Note: the PDK is modified. The flow below ran on ASAP7 with modified .lib files, in which the cells' delays, pin capacitances and power were randomly rescaled. The results are therefore not those of the original ASAP7. The other PDK files (.lef, .gds, wire RC) are unchanged.

File: src/rtl/beep_timer_pkg.sv
// Shared definitions for the multi-channel beep timer: channel modes,
// channel state encoding and a helper for the channel-select width.
package beep_timer_pkg;

   localparam logic MODE_ONESHOT  = 1'b0;
   localparam logic MODE_PERIODIC = 1'b1;

   typedef enum logic [1:0] {
      ST_IDLE = 2'd0,
      ST_RUN  = 2'd1,
      ST_DONE = 2'd2
   } ch_state_t;

   // A single-channel build still needs a 1-bit select port.
   function automatic int ch_idx_w(input int n);
      return (n > 1) ? $clog2(n) : 1;
   endfunction

endpackage

File: src/rtl/beep_timer_ch.sv
// One timer channel: IDLE/RUN/DONE control, tick counter, shadowed period
// reload and the tone output.
module beep_timer_ch
   import beep_timer_pkg::*;
#(
   parameter int CNT_W = 32
) (
   input  logic             clk,
   input  logic             rst,
   input  logic             i_tick,
   input  logic             i_ena,
   input  logic             i_we,
   input  logic [CNT_W-1:0] i_period,
   input  logic             i_mode,
   output logic [CNT_W-1:0] o_cnt,
   output logic             o_flag,
   output logic             o_busy,
   output logic             o_beep
);

   ch_state_t        r_state;
   ch_state_t        w_state_next;
   logic [CNT_W-1:0] r_cnt;
   logic [CNT_W-1:0] r_period;
   logic             r_mode;
   logic [CNT_W-1:0] r_shadow_period;
   logic             r_shadow_mode;
   logic             r_shadow_valid;
   logic             r_flag;
   logic             r_beep;

   logic             w_abort;
   logic [CNT_W-1:0] w_period_eff;
   logic             w_mode_eff;
   logic             w_start;
   logic             w_expire;

   // A write arriving with the start edge takes effect for that start.
   assign w_abort      = i_we && (i_period == '0);
   assign w_period_eff = i_we ? i_period : r_period;
   assign w_mode_eff   = i_we ? i_mode   : r_mode;
   assign w_start      = (r_state == ST_IDLE) && i_ena && !w_abort && (w_period_eff != '0);
   assign w_expire     = (r_state == ST_RUN) && i_ena && i_tick && (r_cnt == r_period - 1'b1);

   always_ff @(posedge clk) begin
      if (rst) begin
         r_state <= ST_IDLE;
      end else begin
         r_state <= w_state_next;
      end
   end

   always_comb begin
      w_state_next = r_state;
      case (r_state)
         ST_IDLE: begin
            if (w_start) begin
               w_state_next = ST_RUN;
            end
         end
         ST_RUN: begin
            if (w_abort) begin
               w_state_next = ST_IDLE;
            end else if (w_expire && (r_mode == MODE_ONESHOT)) begin
               w_state_next = ST_DONE;
            end
         end
         ST_DONE: begin
            if (w_abort || !i_ena) begin
               w_state_next = ST_IDLE;
            end
         end
         default: w_state_next = ST_IDLE;
      endcase
   end

   always_comb begin
      o_busy = (r_state == ST_RUN);
      o_cnt  = r_cnt;
      o_flag = r_flag;
      o_beep = r_beep;
   end

   always_ff @(posedge clk) begin
      if (rst) begin
         r_cnt           <= '0;
         r_period        <= '0;
         r_mode          <= MODE_ONESHOT;
         r_shadow_period <= '0;
         r_shadow_mode   <= MODE_ONESHOT;
         r_shadow_valid  <= 1'b0;
         r_flag          <= 1'b0;
         r_beep          <= 1'b0;
      end else begin
         r_flag <= 1'b0;
         if (w_abort) begin
            r_period       <= '0;
            r_mode         <= i_mode;
            r_shadow_valid <= 1'b0;
            r_cnt          <= '0;
            r_beep         <= 1'b0;
         end else if (r_state == ST_RUN) begin
            if (i_we) begin
               r_shadow_period <= i_period;
               r_shadow_mode   <= i_mode;
               r_shadow_valid  <= 1'b1;
            end
            if (w_expire) begin
               r_cnt  <= '0;
               r_flag <= 1'b1;
               if (r_mode == MODE_ONESHOT) begin
                  r_beep <= 1'b0;
               end else if (r_shadow_valid && (r_shadow_mode == MODE_ONESHOT)) begin
                  r_beep <= 1'b1;
               end else begin
                  r_beep <= ~r_beep;
               end
               // A write on the expiry edge stays pending for the next expiry.
               if (r_shadow_valid) begin
                  r_period <= r_shadow_period;
                  r_mode   <= r_shadow_mode;
                  if (!i_we) begin
                     r_shadow_valid <= 1'b0;
                  end
               end
            end else if (i_ena && i_tick) begin
               r_cnt <= r_cnt + 1'b1;
            end
         end else begin
            if (i_we) begin
               r_period       <= i_period;
               r_mode         <= i_mode;
               r_shadow_valid <= 1'b0;
            end else if (r_shadow_valid) begin
               r_period       <= r_shadow_period;
               r_mode         <= r_shadow_mode;
               r_shadow_valid <= 1'b0;
            end
            if (w_start) begin
               r_cnt  <= '0;
               r_beep <= (w_mode_eff == MODE_ONESHOT);
            end
         end
      end
   end

endmodule

File: src/rtl/beep_timer_multi.sv
// Multi-channel programmable timer / tone generator: shared prescaler,
// config write decode and N_CH independent channels.
module beep_timer_multi
   import beep_timer_pkg::*;
#(
   parameter  int N_CH  = 4,
   parameter  int CNT_W = 32,
   parameter  int PRESC = 1,
   localparam int CH_W  = ch_idx_w(N_CH)
) (
   input  logic                  clk,
   input  logic                  rst,
   input  logic                  cfg_we,
   input  logic [CH_W-1:0]       cfg_ch,
   input  logic [CNT_W-1:0]      cfg_period,
   input  logic                  cfg_mode,
   input  logic [N_CH-1:0]       ena,
   output logic [N_CH*CNT_W-1:0] cnt_now,
   output logic [N_CH-1:0]       flag,
   output logic [N_CH-1:0]       busy,
   output logic [N_CH-1:0]       beep
);

   logic [15:0]     r_presc;
   logic            w_tick;
   logic [N_CH-1:0] w_we;

   // With PRESC=1 the compare is always true, giving a tick every clock.
   assign w_tick = (r_presc == 16'(PRESC - 1));

   always_ff @(posedge clk) begin
      if (rst || w_tick) begin
         r_presc <= '0;
      end else begin
         r_presc <= r_presc + 16'd1;
      end
   end

   genvar gi;
   generate
      for (gi = 0; gi < N_CH; gi++) begin : g_ch
         assign w_we[gi] = cfg_we && (cfg_ch == CH_W'(gi));

         beep_timer_ch #(
            .CNT_W (CNT_W)
         ) u_ch (
            .clk      (clk),
            .rst      (rst),
            .i_tick   (w_tick),
            .i_ena    (ena[gi]),
            .i_we     (w_we[gi]),
            .i_period (cfg_period),
            .i_mode   (cfg_mode),
            .o_cnt    (cnt_now[gi*CNT_W +: CNT_W]),
            .o_flag   (flag[gi]),
            .o_busy   (busy[gi]),
            .o_beep   (beep[gi])
         );
      end
   endgenerate

endmodule
File: config.mk
export PLATFORM = asap7
export DESIGN_NAME = beep_timer_multi
export DESIGN_NICKNAME = d
export VERILOG_FILES = /design/src/rtl/beep_timer_pkg.sv /design/src/rtl/beep_timer_ch.sv /design/src/rtl/beep_timer_multi.sv
export SDC_FILE = /design/constraint.sdc
export NUM_CORES = 1
export LEC_CHECK = 0
export BC_NLDM_LIB_FILES = /design/modified/asap7sc7p5t_AO_RVT_FF_nldm_211120.lib /design/modified/asap7sc7p5t_INVBUF_RVT_FF_nldm_220122.lib /design/modified/asap7sc7p5t_OA_RVT_FF_nldm_211120.lib /design/modified/asap7sc7p5t_SIMPLE_RVT_FF_nldm_211120.lib /design/modified/asap7sc7p5t_SEQ_RVT_FF_nldm_220123.lib
export BUFFER_PORTS_ARGS = -buffer_cell BUFx2_ASAP7_75t_R
export CORE_AREA = 1 1 30.3 30.5
export CORNER = BC
export CTS_CLUSTER_SIZE = 30
export DETAILED_ROUTE_END_ITERATION = 8
export DIE_AREA = 0 0 31.3 31.5
export GPL_ROUTABILITY_DRIVEN = 0
export PLACE_DENSITY = 0.69
export SETUP_SLACK_MARGIN = 40.0
export SLEW_MARGIN = 5
export SYNTH_ARGS = -nofsm -noshare
export SYNTH_HDL_FRONTEND = slang
export SYNTH_SLANG_ARGS = --single-unit
File: constraint.sdc
# times in ps, capacitances in fF
create_clock -name clk -period 290 [get_ports clk]
set_input_delay 29 -clock clk [delete_from_list [all_inputs] [get_ports clk]]
set_output_delay 29 -clock clk [all_outputs]
set_load 0.5 [all_outputs]
File: asap7_excerpts/config.mk
# Excerpt of asap7/config.mk
# A value set with ?= is a default, which the design's own settings replace.
export DONT_USE_CELLS          = *x1p*_ASAP7* *xp*_ASAP7*
export DONT_USE_CELLS          += SDF* ICG*
export IO_PLACER_H             ?= M4
export IO_PLACER_V             ?= M5
export PLACE_DENSITY ?= 0.60
export MIN_ROUTING_LAYER       ?= M2
export MIN_CLK_ROUTING_LAYER   ?= M4
export MAX_ROUTING_LAYER       ?= M7
File: asap7_excerpts/tech.lef
# Excerpt of asap7/lef/asap7_tech_1x_201209.lef
LAYER M2
  TYPE ROUTING ;
  DIRECTION HORIZONTAL ;
  WIDTH 0.018 ;
  PITCH 0.045 0.036 ;
END M2
LAYER M3
  TYPE ROUTING ;
  DIRECTION VERTICAL ;
  PITCH 0.036 ;
  WIDTH 0.018 ;
END M3
LAYER M4
  TYPE ROUTING ;
  DIRECTION HORIZONTAL ;
  PITCH 0.048 ;
  WIDTH 0.024 ;
END M4
LAYER M5
  TYPE ROUTING ;
  DIRECTION VERTICAL ;
  PITCH 0.048 ;
  WIDTH 0.024 ;
END M5
LAYER M6
  TYPE ROUTING ;
  DIRECTION HORIZONTAL ;
  PITCH 0.064 ;
  WIDTH 0.032 ;
END M6
LAYER M7
  TYPE ROUTING ;
  DIRECTION VERTICAL ;
  PITCH 0.064 ;
  WIDTH 0.032 ;
  TYPE ROUTING ;
  DIRECTION VERTICAL ;
END M7
# Excerpt of asap7/lef/asap7sc7p5t_28_R_1x_220121a.lef
SITE asap7sc7p5t
  CLASS CORE ;
  SIZE 0.054 BY 0.270 ;
END asap7sc7p5t
File: asap7_excerpts/setRC.tcl
# Excerpt of asap7/setRC.tcl
# Resistance in kohm and capacitance in fF, per um of wire. Final timing uses extracted values instead.
set_layer_rc -layer M2 -resistance 4.62311E-02 -capacitance 1.84542E-01
set_layer_rc -layer M3 -resistance 3.63251E-02 -capacitance 1.53955E-01
set_layer_rc -layer M4 -resistance 2.03083E-02 -capacitance 1.89434E-01
set_layer_rc -layer M5 -resistance 1.93005E-02 -capacitance 1.71593E-01
set_layer_rc -layer M6 -resistance 1.18619E-02 -capacitance 1.76146E-01
set_layer_rc -layer M7 -resistance 1.25311E-02 -capacitance 1.47030E-01
set_wire_rc -signal -resistance 3.23151E-02 -capacitance 1.73323E-01
set_wire_rc -clock -resistance 5.13971E-02 -capacitance 1.44549E-01
File: asap7_excerpts/modified/cells.lib
/* modified .lib: these are not the original PDK's values */
/* An excerpt, not the whole library; the values are the modified ones that the flow read. It holds,
   for a selection of cell families, the type with the most instances after synthesis (run 1). It
   also covers part of the worst setup path after layout (run 1). Delay tables are given for some
   arcs of that path, cut to the rows and columns near its slews and loads. Where several tables fit
   an arc's edges, the slowest sets its delay; tables that set no delay on this path are left out.
   The other tables are samples, cut to their first index points. Units and nominal conditions, the
   same in each file, are given once. Everything else is left out. */
/* /design/modified/asap7sc7p5t_AO_RVT_FF_nldm_211120.lib (modified) */
library (asap7sc7p5t_AO_RVT_FF_nldm_211120) {
  delay_model : table_lookup;
  capacitive_load_unit (1,ff);
  leakage_power_unit : "1pW";
  time_unit : "1ps";
  voltage_unit : "1V";
  nom_voltage : 0.77;
  lu_table_template (delay_template_7x7_x1) {
    variable_1 : input_net_transition;
    variable_2 : total_output_net_capacitance;
  }
  cell (AO21x1_ASAP7_75t_R) {
    area : 0.08748;
    leakage_power () {
      value : 63.1516;
    }
    pin (Y) {
      direction : output;
      function : "(A1 * A2) + (B)";
      timing () {
        related_pin : "A1";
        timing_sense : positive_unate;
        timing_type : combinational;
        cell_rise (delay_template_7x7_x1) {
          index_1 ("5, 10, 20");
          index_2 ("0.72, 1.44, 2.88");
          values ( \
            "9.96746, 11.8062, 15.0998", \
            "10.6772, 12.519, 15.8081", \
            "11.8522, 13.7277, 17.0519" \
          );
        }
      }
    }
    pin (A1) {
      direction : input;
      capacitance : 0.533207;
    }
    pin (A2) {
      direction : input;
      capacitance : 0.545389;
    }
    pin (B) {
      direction : input;
      capacitance : 0.545638;
    }
  }
}
/* /design/modified/asap7sc7p5t_INVBUF_RVT_FF_nldm_220122.lib (modified) */
library (asap7sc7p5t_INVBUF_RVT_FF_nldm_211120) {
  lu_table_template (delay_template_7x7_x1) {
    variable_1 : input_net_transition;
    variable_2 : total_output_net_capacitance;
  }
  cell (BUFx2_ASAP7_75t_R) {
    area : 0.0729;
    leakage_power () {
      value : 47.8382;
    }
    pin (Y) {
      direction : output;
      function : "A";
      timing () {
        related_pin : "A";
        timing_sense : positive_unate;
        timing_type : combinational;
        cell_rise (delay_template_7x7_x1) {
          index_1 ("5, 10, 20");
          index_2 ("1.44, 2.88");
          values ( \
            "9.88141, 11.6623", \
            "11.0687, 12.8451", \
            "13.1729, 14.9382" \
          );
        }
      }
    }
    pin (A) {
      direction : input;
      capacitance : 0.605894;
    }
  }
  cell (INVx1_ASAP7_75t_R) {
    area : 0.04374;
    leakage_power () {
      value : 26.093;
    }
    pin (Y) {
      direction : output;
      function : "!A";
      timing () {
        related_pin : "A";
        timing_sense : negative_unate;
        timing_type : combinational;
        cell_rise (delay_template_7x7_x1) {
          index_1 ("5, 10");
          index_2 ("0.72, 1.44, 2.88");
          values ( \
            "4.7877, 6.60815, 10.1729", \
            "6.15016, 8.15834, 11.707" \
          );
        }
      }
    }
    pin (A) {
      direction : input;
      capacitance : 0.622182;
    }
  }
}
/* /design/modified/asap7sc7p5t_OA_RVT_FF_nldm_211120.lib (modified) */
library (asap7sc7p5t_OA_RVT_FF_nldm_211120) {
  lu_table_template (delay_template_7x7_x1) {
    variable_1 : input_net_transition;
    variable_2 : total_output_net_capacitance;
  }
  power_lut_template (power_template_7x7_x1) {
    variable_1 : input_transition_time;
    variable_2 : total_output_net_capacitance;
  }
  cell (OA211x2_ASAP7_75t_R) {
    area : 0.11664;
    leakage_power () {
      value : 49.4415;
    }
    pin (Y) {
      direction : output;
      function : "(A1 * B * C) + (A2 * B * C)";
      timing () {
        related_pin : "A1";
        timing_sense : positive_unate;
        timing_type : combinational;
        cell_rise (delay_template_7x7_x1) {
          index_1 ("5, 10, 20");
          index_2 ("1.44, 2.88, 5.76");
          values ( \
            "10.2603, 11.7891, 14.314", \
            "11.0127, 12.4908, 15.0279", \
            "12.4614, 13.9754, 16.5029" \
          );
        }
      }
      internal_power () {
        related_pin : "C";
        when : "(!A1 * A2 * B)";
        rise_power (power_template_7x7_x1) {
          index_1 ("5, 10, 20");
          index_2 ("1.44, 2.88");
          values ( \
            "0.241871, 0.248194", \
            "0.239628, 0.245737", \
            "0.236844, 0.242005" \
          );
        }
      }
    }
    pin (A1) {
      direction : input;
      capacitance : 0.530343;
    }
    pin (A2) {
      direction : input;
      capacitance : 0.559011;
    }
    pin (B) {
      direction : input;
      capacitance : 0.428277;
    }
    pin (C) {
      direction : input;
      capacitance : 0.438316;
    }
  }
}
/* /design/modified/asap7sc7p5t_SIMPLE_RVT_FF_nldm_211120.lib (modified) */
library (asap7sc7p5t_SIMPLE_RVT_FF_nldm_250407) {
  lu_table_template (delay_template_7x7) {
    variable_1 : input_net_transition;
    variable_2 : total_output_net_capacitance;
  }
  power_lut_template (power_template_7x7) {
    variable_1 : input_transition_time;
    variable_2 : total_output_net_capacitance;
  }
  cell (AND2x4_ASAP7_75t_R) {
    area : 0.1458;
    pin (Y) {
      direction : output;
      function : "(A * B)";
      timing () {
        related_pin : "B";
        timing_sense : positive_unate;
        timing_type : combinational;
        cell_fall (delay_template_7x7) {
          index_1 ("5, 10");
          index_2 ("2.88, 5.76, 11.52");
          values ( \
            "8.04582, 9.37836, 11.6571", \
            "9.03546, 10.3658, 12.6483" \
          );
        }
      }
    }
    pin (A) {
      direction : input;
      capacitance : 0.947764;
    }
    pin (B) {
      direction : input;
      capacitance : 0.913332;
    }
  }
  cell (AND3x1_ASAP7_75t_R) {
    area : 0.08748;
    cell_leakage_power : 59.9685;
    leakage_power () {
      value : 59.9685;
    }
    pin (Y) {
      direction : output;
      function : "(A * B * C)";
    }
    pin (A) {
      direction : input;
      capacitance : 0.54879;
    }
    pin (B) {
      direction : input;
      capacitance : 0.514455;
    }
    pin (C) {
      direction : input;
      capacitance : 0.54215;
    }
  }
  cell (NAND2x1_ASAP7_75t_R) {
    area : 0.08748;
    cell_leakage_power : 50.3857;
    leakage_power () {
      value : 50.3857;
    }
    pin (Y) {
      direction : output;
      function : "(!A) + (!B)";
      timing () {
        related_pin : "A";
        timing_sense : negative_unate;
        timing_type : combinational;
        cell_rise (delay_template_7x7) {
          index_1 ("5, 10, 20");
          index_2 ("0.72, 1.44");
          values ( \
            "5.11826, 6.43975", \
            "6.20003, 7.52941", \
            "8.11424, 9.69599" \
          );
        }
      }
      internal_power () {
        related_pin : "B";
        rise_power (power_template_7x7) {
          index_1 ("5, 10");
          index_2 ("0.72, 1.44, 2.88");
          values ( \
            "0.189064, 0.206708, 0.222852", \
            "0.172438, 0.187746, 0.205551" \
          );
        }
      }
    }
    pin (A) {
      direction : input;
      capacitance : 1.03582;
    }
    pin (B) {
      direction : input;
      capacitance : 1.03733;
    }
  }
  cell (NOR2x1_ASAP7_75t_R) {
    area : 0.08748;
    cell_leakage_power : 25.6888;
    leakage_power () {
      value : 25.6888;
    }
    pin (Y) {
      direction : output;
      function : "(!A * !B)";
      timing () {
        related_pin : "A";
        timing_sense : negative_unate;
        timing_type : combinational;
        cell_rise (delay_template_7x7) {
          index_1 ("5, 10, 20");
          index_2 ("0.72, 1.44, 2.88");
          values ( \
            "6.24663, 7.9858, 11.3874", \
            "7.36866, 9.16334, 12.5819", \
            "8.8142, 10.9539, 14.7526" \
          );
        }
      }
    }
    pin (A) {
      direction : input;
      capacitance : 1.05676;
    }
    pin (B) {
      direction : input;
      capacitance : 1.07106;
    }
  }
  cell (OR3x1_ASAP7_75t_R) {
    area : 0.08748;
    cell_leakage_power : 32.0349;
    leakage_power () {
      value : 32.0349;
    }
    pin (Y) {
      direction : output;
      function : "(A) + (B) + (C)";
    }
    pin (A) {
      direction : input;
      capacitance : 0.77136;
    }
    pin (B) {
      direction : input;
      capacitance : 0.723561;
    }
    pin (C) {
      direction : input;
      capacitance : 0.762596;
    }
  }
  cell (OR3x2_ASAP7_75t_R) {
    area : 0.10206;
    pin (Y) {
      direction : output;
      function : "(A) + (B) + (C)";
      timing () {
        related_pin : "B";
        timing_sense : positive_unate;
        timing_type : combinational;
        cell_fall (delay_template_7x7) {
          index_1 ("10, 20, 40");
          index_2 ("1.44, 2.88, 5.76");
          values ( \
            "19.2231, 21.4716, 25.1074", \
            "20.9515, 23.194, 26.8319", \
            "24.1603, 26.4463, 30.1273" \
          );
        }
      }
    }
    pin (A) {
      direction : input;
      capacitance : 0.772394;
    }
    pin (B) {
      direction : input;
      capacitance : 0.723498;
    }
    pin (C) {
      direction : input;
      capacitance : 0.759221;
    }
  }
  cell (OR5x1_ASAP7_75t_R) {
    area : 0.11664;
    pin (Y) {
      direction : output;
      function : "(A) + (B) + (C) + (D) + (E)";
      timing () {
        related_pin : "E";
        timing_sense : positive_unate;
        timing_type : combinational;
        cell_fall (delay_template_7x7) {
          index_1 ("20, 40");
          index_2 ("1.44, 2.88");
          values ( \
            "28.4654, 32.4349", \
            "30.3076, 34.2812" \
          );
        }
      }
    }
    pin (A) {
      direction : input;
      capacitance : 0.669461;
    }
    pin (B) {
      direction : input;
      capacitance : 0.616524;
    }
    pin (C) {
      direction : input;
      capacitance : 0.614159;
    }
    pin (D) {
      direction : input;
      capacitance : 0.614638;
    }
    pin (E) {
      direction : input;
      capacitance : 0.662746;
    }
  }
  cell (XNOR2x1_ASAP7_75t_R) {
    area : 0.17496;
    pin (Y) {
      direction : output;
      function : "(A * B) + (!A * !B)";
      timing () {
        related_pin : "B";
        timing_sense : positive_unate;
        timing_type : combinational;
        when : "A";
        cell_fall (delay_template_7x7) {
          index_1 ("10, 20");
          index_2 ("0.72, 1.44, 2.88");
          values ( \
            "7.9623, 8.91583, 10.6557", \
            "9.59415, 10.5475, 12.2882" \
          );
        }
      }
    }
    pin (A) {
      direction : input;
      capacitance : 1.9334;
    }
    pin (B) {
      direction : input;
      capacitance : 1.95413;
    }
  }
  cell (XNOR2x2_ASAP7_75t_R) {
    area : 0.16038;
    cell_leakage_power : 75.6389;
    leakage_power () {
      value : 75.6389;
    }
    pin (Y) {
      direction : output;
      function : "(A * B) + (!A * !B)";
    }
    pin (A) {
      direction : input;
      capacitance : 1.24458;
    }
    pin (B) {
      direction : input;
      capacitance : 1.16649;
    }
  }
}
/* /design/modified/asap7sc7p5t_SEQ_RVT_FF_nldm_220123.lib (modified) */
library (asap7sc7p5t_SEQ_RVT_FF_nldm_220123) {
  lu_table_template (delay_template_7x7) {
    variable_1 : input_net_transition;
    variable_2 : total_output_net_capacitance;
  }
  power_lut_template (passive_power_template_7x1) {
    variable_1 : input_transition_time;
  }
  cell (DFFHQNx1_ASAP7_75t_R) {
    area : 0.2916;
    leakage_power () {
      value : 72.335;
    }
    pin (QN) {
      direction : output;
      function : "IQN";
      timing () {
        related_pin : "CLK";
        timing_sense : non_unate;
        timing_type : rising_edge;
        cell_fall (delay_template_7x7) {
          index_1 ("10, 20, 40");
          index_2 ("2.88, 5.76, 11.52");
          values ( \
            "27.5808, 33.2506, 42.6988", \
            "29.3151, 34.9868, 44.4544", \
            "31.8239, 37.4954, 46.9564" \
          );
        }
      }
    }
    pin (CLK) {
      direction : input;
      capacitance : 0.563771;
      internal_power () {
        when : "(!D * !QN)";
        fall_power (passive_power_template_7x1) {
          index_1 ("5, 10");
          values ( \
            "0.678842, 0.673363" \
          );
        }
      }
    }
    pin (D) {
      direction : input;
      capacitance : 0.671058;
    }
    ff (IQN,IQNN) {
      clocked_on : "CLK";
      next_state : "!D";
    }
  }
}
(results with the modified .lib)
Use of the excerpt's cells after synthesis (run 1)
{"cell": "DFFHQNx1", "n": 428, "total_area_um2": 124.805}
{"cell": "INVx1", "n": 327, "total_area_um2": 14.303}
{"cell": "NAND2x1", "n": 315, "total_area_um2": 27.556}
{"cell": "OA211x2", "n": 290, "total_area_um2": 33.826}
{"cell": "BUFx2", "n": 243, "total_area_um2": 17.715}
{"cell": "AND3x1", "n": 215, "total_area_um2": 18.808}
{"cell": "OR3x1", "n": 189, "total_area_um2": 16.534}
{"cell": "XNOR2x2", "n": 156, "total_area_um2": 25.019}
{"cell": "AO21x1", "n": 138, "total_area_um2": 12.072}
{"cell": "NOR2x1", "n": 62, "total_area_um2": 5.424}
{"cell": "OR5x1", "n": 27, "total_area_um2": 3.149}
{"cell": "OR3x2", "n": 3, "total_area_um2": 0.306}
{"cell": "XNOR2x1", "n": 2, "total_area_um2": 0.350}
{"cell": "AND2x4", "n": 1, "total_area_um2": 0.146}
{"cell": "types not in the excerpt (28)", "n": 702, "total_area_um2": 82.187}
{"cell": "total", "n": 3098, "total_area_um2": 382.200}

Worst setup path after layout (run 1), arc by arc
Extracted parasitics: loads include the wires, and delays are computed at the effective capacitance, not at the whole load.
{"block": "layout_launch", "path_kind": "reg2reg", "launch_clk_at_ps": 57.8}
{"cell": "DFFHQNx1", "pins": "CLK->QN", "edges": "rise->fall", "wire_delay_in_ps": 0.0, "in_slew_ps": 11.5, "fanout": 7, "load_fF": 6.06, "cell_delay_ps": 33.7}
{"cell": "OR5x1", "pins": "C->Y", "edges": "fall->fall", "wire_delay_in_ps": 0.8, "in_slew_ps": 26.5, "fanout": 3, "load_fF": 3.41, "cell_delay_ps": 33.2}
{"cell": "OR3x2", "pins": "C->Y", "edges": "fall->fall", "wire_delay_in_ps": 0.6, "in_slew_ps": 20.4, "fanout": 3, "load_fF": 2.99, "cell_delay_ps": 23.1}
{"cell": "OR3x2", "pins": "B->Y", "edges": "fall->fall", "wire_delay_in_ps": 0.3, "in_slew_ps": 11.2, "fanout": 3, "load_fF": 2.80, "cell_delay_ps": 21.5}
{"cell": "OR3x2", "pins": "C->Y", "edges": "fall->fall", "wire_delay_in_ps": 0.1, "in_slew_ps": 10.9, "fanout": 4, "load_fF": 3.79, "cell_delay_ps": 22.9}
{"cell": "OR2x6", "pins": "B->Y", "edges": "fall->fall", "wire_delay_in_ps": 0.3, "in_slew_ps": 13.1, "fanout": 5, "load_fF": 4.56, "cell_delay_ps": 16.4}
{"cell": "OR5x2", "pins": "E->Y", "edges": "fall->fall", "wire_delay_in_ps": 0.5, "in_slew_ps": 8.1, "fanout": 7, "load_fF": 6.46, "cell_delay_ps": 37.8}
{"cell": "OR5x1", "pins": "E->Y", "edges": "fall->fall", "wire_delay_in_ps": 1.1, "in_slew_ps": 22.8, "fanout": 2, "load_fF": 2.74, "cell_delay_ps": 32.1}
{"cell": "XNOR2x1", "pins": "B->Y", "edges": "fall->fall", "wire_delay_in_ps": 0.3, "in_slew_ps": 17.4, "fanout": 1, "load_fF": 0.96, "cell_delay_ps": 9.5}
{"cell": "AND2x4", "pins": "B->Y", "edges": "fall->fall", "wire_delay_in_ps": 0.1, "in_slew_ps": 5.8, "fanout": 1, "load_fF": 0.71, "cell_delay_ps": 7.2}
{"block": "layout_capture", "arrival_time_ps": 299.3, "required_time_ps": 342.7, "setup_slack_ps": 43.4}

(results with the modified .lib)
==> impl_metrics.env, run 1 <==
export IMPL_grt_max_degree=84
export IMPL_avgSynthCellArea_um2=0.123
export IMPL_hold_path_end="g_ch[2].u_ch.o_cnt[16]"
export IMPL_status="completed"
export IMPL_dp_hpwl_mm=6.67
export IMPL_drt_total_wl_mm=9.26
export IMPL_internal_power_mw=4.07
export IMPL_rows=108
export IMPL_clk_latency_ps=60
export IMPL_cp_arrival_ps=299
export IMPL_critPathBufInv=0
export IMPL_core_area_um2=853
export IMPL_worst_pin_slew_ps=157
export IMPL_diodes=0
export IMPL_die_w_um=31.3
export IMPL_ff2ff_path_depth=9
export IMPL_grt_pass1_vias=24100
export IMPL_wl_per_cell_um=2.67
export IMPL_ys_flop_type="DFFHQNx1"
export IMPL_drv_cap=0
export IMPL_critPathKind="register to register"
export IMPL_drc=0
export IMPL_grtUsagem4=0.0271
export IMPL_syn_cell_area_um2=382
export IMPL_placed_area_um2=390
export IMPL_synth_seq_area_share=0.327
export IMPL_post_layout_nonfiller_instances=3472
export IMPL_nets=3225
export IMPL_r2r_start="g_ch[2].u_ch.o_cnt[2]"
export IMPL_drt_iter0_markers=723
export IMPL_skew_ps=8.89
export IMPL_syn_to_final_growth_pct=6.37
export IMPL_synth_async_reset_ratio=0
export IMPL_pwr_share_comb=0.341
export IMPL_die_h_um=31.5
export IMPL_cpMostUsedCell="OR3x2"
export IMPL_grt_pass1_wl_mm=13.7
export IMPL_relSlewSlack=0.510
export IMPL_synthDistinctLibCells=42
export IMPL_grtUsagem2=0.284
export IMPL_grt_overflow_total=0
export IMPL_crit_family="simple AND/OR/NAND/NOR gates"
export IMPL_hp_class="input port to register"
export IMPL_cpPeakStageDelay_ps=38
export IMPL_pwr_share_clk=0.274
export IMPL_switching_share=0.345
export IMPL_period_needed_ps=247
export IMPL_start_util=0.448
export IMPL_ios=182
export IMPL_reg2reg_slack_ps=43
export IMPL_setup_violations=0
export IMPL_path_cells="OR5x1, OR3x2, OR3x2, OR3x2, OR2x6, OR5x2, OR5x1, XNOR2x1, AND2x4"
export IMPL_clk_pin_slew_ps=12
export IMPL_synth_cells=3098
export IMPL_first_pass_iters=4
export IMPL_cp_end_kind="register"
export IMPL_root_buffer="BUFx8"
export IMPL_cts_tree="done"
export IMPL_p_per_area_mw_per_mm2=15300
export IMPL_ant_nets=0
export IMPL_design_area_um2=407
export IMPL_numPortBuffers=181
export IMPL_track_usage=0.108
export IMPL_switching_power_mw=2.14
export IMPL_peakVddDrop_mv=7.16
export IMPL_hp_start="rst"
export IMPL_rr_endpoint="g_ch[2].u_ch.o_cnt[31]"
export IMPL_busiest_layer="M2"
export IMPL_hold_viol=0
export IMPL_setup_tns_ps=0
export IMPL_synth_warnings=1
export IMPL_fin_crit_sh=0.850
export IMPL_power_leakage_nw=164
export IMPL_grtUsagem3=0.202
export IMPL_ys_ff_latch=428
export IMPL_cts_inserted_buffers=24
export IMPL_cp_required_ps=343
export IMPL_vias=28400
export IMPL_htreeDepth=1
export IMPL_rsz0062_at_grt="no"
export IMPL_power_mw=6.21
export IMPL_seqPwrFrac=0.386
export IMPL_cts_sinks=428
export IMPL_hold_depth=3
export IMPL_startpoint_type="register"
export IMPL_syn_nets=3140
export IMPL_crit_path_max_fanout=7
export IMPL_crit_path_top_delay_cell="OR5x2"
export IMPL_avgViaCountPerCell=8.19
export IMPL_place_inst=3343
export IMPL_drive_above_1_share=0.341
export IMPL_slew_viol_final=0
export IMPL_fmax_mhz=4060
export IMPL_clock_path_buffers=3
export IMPL_dieArea_um2=986
export IMPL_cp_num_cells=9
synth_stat cells (4+ instances only):
library cell  instances  area share
AND2x2              108       0.025
AND3x1              215       0.049
AND4x1              119       0.032
AND5x1               69       0.021
AO21x1              138       0.032
AOI211x1             12      0.0055
AOI21x1              23      0.0070
BUFx2               243       0.046
DFFHQNx1            428        0.33
INVx1               327       0.037
NAND2x1             315       0.072
NAND3x1              13      0.0055
NOR2x1               62       0.014
NOR3x1               10      0.0042
OA211x2             290       0.089
OA21x2               29      0.0077
OA22x2                4      0.0015
OAI21x1             103       0.031
OR2x2                35      0.0080
OR3x1               189       0.043
OR3x4                 7      0.0024
OR4x1                50       0.013
OR5x1                27      0.0082
XNOR2x2             156       0.065
XOR2x2               92       0.039
layout by cell type, fill, tap and decap left out, drive strengths merged, types with 2 or more instances in the layout:
cell	Yosys	layout
NAND2	315	315
NOR3	10	10
AO31	2	2
XNOR2	158	158
XOR2	92	92
NOR2	62	62
AND2	109	109
OR5	28	28
OA21	29	29
AND5	69	69
AND3	215	215
OR4	53	53
OAI21	103	103
NAND3	13	13
OA31	3	3
AO32	3	3
OR2	36	36
OA22	4	4
AOI221	3	3
AND4	119	119
BUF	245	333
OA211	290	290
AO211	3	3
INV	327	337
OR3	199	199
AOI211	12	12
CKINVDC	0	5
AOI22	2	2
AO21	138	138
OAI22	3	3
AOI21	23	23
DFFHQN	428	428
stage by stage:
stage | hold WS [ps] | util | worst slack, ps
detailed placement | 28.9 | 0.456 | 42.4
global route | 1.29 | 0.476 | 40.4
CTS | 0.0975 | 0.475 | 42.6
floorplan | 26.6 | - | 56.6
global placement | 28.7 | 0.456 | 43.9
finish | 4.70 | 0.476 | 43.4
state kept, by name, summed over array words and instances, names as in the netlist, 8 cells and up:
| name | cells |
|---|---|
| g_ch.u_ch.r_period | 128 |
| g_ch.u_ch.r_shadow_period | 128 |
| g_ch.u_ch.r_state | 8 |
| g_ch.u_ch.o_cnt | 128 |
| r_presc | 16 |
final cells by class:
| class | instances | area [um^2] |
|---|---|---|
| sequential | 428 | 125 |
| fill | 4326 | 447 |
| tap | 271 | 7.90 |
| clock inverter | 15 | 2.70 |
| multi-input combinational | 2098 | 225 |
| clock buffer | 29 | 7.67 |
| timing repair buffer | 304 | 23.6 |
| inverter | 327 | 14.3 |
metal layers:
metal,up-vias,wire length (um)
M6,0,0
M2,15600,3800
M3,1799,4250
M5,0,186
M7,-,0
M1,10900,-
M4,153,1020
kinds of logic after synthesis:
| group | share of synthesized area |
|---|---|
| XOR/XNOR | 0.105 |
| flip-flops | 0.327 |
| AO/OA/AOI/OAI | 0.183 |
| buffers and inverters | 0.0844 |
| AND/OR/NAND/NOR | 0.301 |
worst max-delay path by stage:
stage,start,to,slack (ps)
3_3_place_gp,cfg_period[25],g_ch[1].u_ch.o_cnt[27],44
5_1_grt,g_ch[2].u_ch.o_cnt[2],g_ch[2].u_ch.o_cnt[31],40
4_1_cts,g_ch[1].u_ch.r_period[1],g_ch[1].u_ch.r_mode,43
3_5_place_dp,cfg_period[25],g_ch[1].u_ch.o_cnt[27],42
6_report,g_ch[2].u_ch.o_cnt[2],g_ch[2].u_ch.o_cnt[31],43
2_1_floorplan,g_ch[2].u_ch.o_cnt[2],g_ch[2].u_ch.o_cnt[31],57
what timing repair did:
item                                    4_1_cts  5_1_grt
hold buffers                                 77        0
resized for setup                             0        3
setup buffers                                 0        8
endpoints found under the setup margin        0       82
endpoints found under the hold margin       186        0
power groups by stage:
stage          Sequential (mW)  Combinational (mW)  Clock [mW]
6_report                  2.39                2.11        1.70
5_1_grt                   2.40                2.19        1.77
4_1_cts                   2.40                2.09        1.71
3_5_place_dp              2.46                2.06           0
3_3_place_gp              2.46                2.05           0
2_1_floorplan             2.42                1.91           0
worst min-delay path, cell delays in order:
cell and delay [ps]:
BUFx2 8, BUFx2 19, AOI211x1 10
Power figures use the tool's default switching activity.
==> run 2, diff against run 1 <==
--- a/config.mk
+++ b/config.mk
@@ -7,13 +7,15 @@
 export LEC_CHECK = 0
 export BC_NLDM_LIB_FILES = /design/modified/asap7sc7p5t_AO_RVT_FF_nldm_211120.lib /design/modified/asap7sc7p5t_INVBUF_RVT_FF_nldm_220122.lib /design/modified/asap7sc7p5t_OA_RVT_FF_nldm_211120.lib /design/modified/asap7sc7p5t_SIMPLE_RVT_FF_nldm_211120.lib /design/modified/asap7sc7p5t_SEQ_RVT_FF_nldm_220123.lib
 export BUFFER_PORTS_ARGS = -buffer_cell BUFx2_ASAP7_75t_R
+export CELL_PAD_IN_SITES_DETAIL_PLACEMENT = 0
+export CELL_PAD_IN_SITES_GLOBAL_PLACEMENT = 1
 export CORE_AREA = 1 1 30.3 30.5
 export CORNER = BC
 export CTS_CLUSTER_SIZE = 30
 export DETAILED_ROUTE_END_ITERATION = 8
 export DIE_AREA = 0 0 31.3 31.5
 export GPL_ROUTABILITY_DRIVEN = 0
-export PLACE_DENSITY = 0.69
+export PLACE_DENSITY = 0.82
 export SETUP_SLACK_MARGIN = 40.0
 export SLEW_MARGIN = 5
 export SYNTH_ARGS = -nofsm -noshare
(results with the modified .lib)
==> run 2 against run 1 <==
Net effect:
- register-to-register slack gained 2 ps
- clock power is essentially flat
- power is essentially flat
- global-route usage grew 0.17 points
- clock skew shrank 0.22 ps
- largest cell class unchanged
- worst hold slack lost 2.2 ps
- first-iteration DRC count grew 1.9%
- final area shrank 0.46%
==> impl_metrics.env, run 2 (same netlist as run 1, synthesis figures left out) <==
export IMPL_critPathKind="register to register"
export IMPL_die_h_um=31.5
export IMPL_internal_power_mw=4.07
export IMPL_final_common_cell="DFFHQNx1"
export IMPL_slew_viol_final=0
export IMPL_track_usage=0.110
export IMPL_nets=3207
export IMPL_dieArea_um2=986
export IMPL_setup_violations=0
export IMPL_pwr_share_comb=0.340
export IMPL_die_w_um=31.3
export IMPL_grt_overflow_total=0
export IMPL_cpPeakStageDelay_ps=38
export IMPL_grtUsagem4=0.0320
export IMPL_fin_ws_ps=45.4
export IMPL_fmax_mhz=4090
export IMPL_dp_hpwl_mm=6.80
export IMPL_grt_pass1_wl_mm=14.1
export IMPL_syn_to_final_growth_pct=5.89
export IMPL_p_per_area_mw_per_mm2=15300
export IMPL_setup_tns_ps=0
export IMPL_first_pass_iters=6
export IMPL_grtUsagem3=0.219
export IMPL_cts_inserted_buffers=23
export IMPL_cp_arrival_ps=298
export IMPL_clock_path_buffers=3
export IMPL_cp_end_kind="register"
export IMPL_status="completed"
export IMPL_grtUsagem2=0.270
export IMPL_pre_cts_slack_ps=45.6
export IMPL_avgViaCountPerCell=8.37
export IMPL_cpMostUsedCell="OR3x2"
export IMPL_core_area_um2=853
export IMPL_pwr_share_clk=0.274
export IMPL_final_cell_mix="DFFHQNx1, INVx1, NAND2x1, OA211x2, BUFx2"
export IMPL_clk_pin_slew_ps=16
export IMPL_relSlewSlack=0.514
export IMPL_switching_share=0.344
export IMPL_rows=108
export IMPL_drv_cap=0
export IMPL_startpoint_type="register"
export IMPL_drc=0
export IMPL_hp_class="input port to register"
export IMPL_cts_tree="done"
export IMPL_holdWs_ps=2.47
export IMPL_rsz0062_at_grt="no"
export IMPL_crit_path_top_delay_cell="OR5x2"
export IMPL_power_leakage_nw=162
export IMPL_start_util=0.448
export IMPL_seqPwrFrac=0.386
export IMPL_wl_per_cell_um=2.72
export IMPL_cp_required_ps=343
export IMPL_switching_power_mw=2.14
export IMPL_worst_pin_slew_ps=156
export IMPL_busiest_layer="M2"
export IMPL_ios=182
export IMPL_drive_above_1_share=0.338
export IMPL_clk_latency_ps=60
export IMPL_grt_pass1_vias=25600
export IMPL_ant_nets=0
export IMPL_path_cells="OR5x1, OR3x2, OR3x2, OR3x2, OR2x6, OR5x2, OR5x1, XNOR2x1, AND2x4"
export IMPL_numPortBuffers=181
export IMPL_peakVddDrop_mv=7.33
export IMPL_diodes=0
export IMPL_drt_total_wl_mm=9.39
export IMPL_crit_path_max_fanout=7
export IMPL_period_needed_ps=245
export IMPL_drt_iter0_markers=737
export IMPL_vias=28900
export IMPL_skew_ps=8.67
export IMPL_hold_viol=0
export IMPL_fin_crit_sh=0.844
export IMPL_root_buffer="BUFx8"
export IMPL_htreeDepth=1
export IMPL_cts_sinks=428
export IMPL_grt_max_degree=81
-- run 2: cell count changes in the layout (fill, tap and decap cells not counted), sizes merged --
cell and delta:
BUF -18, INV -2
-- run 2: power by group through the flow --
stage	Sequential, mW	Clock (mW)	Combinational, mW
2_1_floorplan	2.42	0	1.91
3_3_place_gp	2.46	0	2.03
3_5_place_dp	2.46	0	2.05
4_1_cts	2.40	1.71	2.08
5_1_grt	2.40	1.77	2.19
6_report	2.40	1.70	2.11
-- run 2: worst paths after layout --
path,start,endpoint,slack (ps),cells after the start
max,g_ch[2].u_ch.o_cnt[2],g_ch[2].u_ch.o_cnt[31],45,9
min reg2reg,r_presc[3],r_presc[3],30,2
max reg2reg,g_ch[2].u_ch.o_cnt[2],g_ch[2].u_ch.o_cnt[31],45,9
min,cfg_period[30],g_ch[3].u_ch.r_shadow_period[30],2,3
-- run 2: area by class of cell --
type | count | area (um^2)
sequential | 428 | 125
inverter | 327 | 14.3
clock buffer | 28 | 7.80
multi-input combinational | 2098 | 226
timing repair buffer | 287 | 21.8
clock inverter | 13 | 2.48
fill | 4225 | 449
tap | 271 | 7.90
-- run 2: per-stage QoR --
step	instances	instance area, um^2	utilization	total power [mW]
finish	3452	405	0.474	6.21
global route	3452	405	0.474	6.36
CTS	3446	404	0.473	6.19
detailed placement	3340	389	0.456	4.51
global placement	3340	389	0.456	4.49
floorplan	3098	382	-	4.33
-- run 2: metal layers --
metal / wire [um] / part of all wire / up-vias
M6: 0 / 0 / 2
M7: 3 / 0.00032 / -
M4: 1070 / 0.11 / 180
M1: - / - / 10900
M5: 146 / 0.016 / 2
M3: 4510 / 0.48 / 1885
M2: 3670 / 0.39 / 15900
-- run 2: what timing repair did --
action,in CTS,in global routing
gates resized for setup,0,6
endpoints found under the setup margin,0,52
endpoints found under the hold margin,154,2
setup buffers,0,4
hold buffers,65,2
-- run 2: worst max-delay path, delay by kind of cell, from the launching register on --
family | cells | cell delay, ps
XOR/XNOR | 1 | 10
flip-flops | 1 | 33
AND/OR/NAND/NOR | 8 | 192
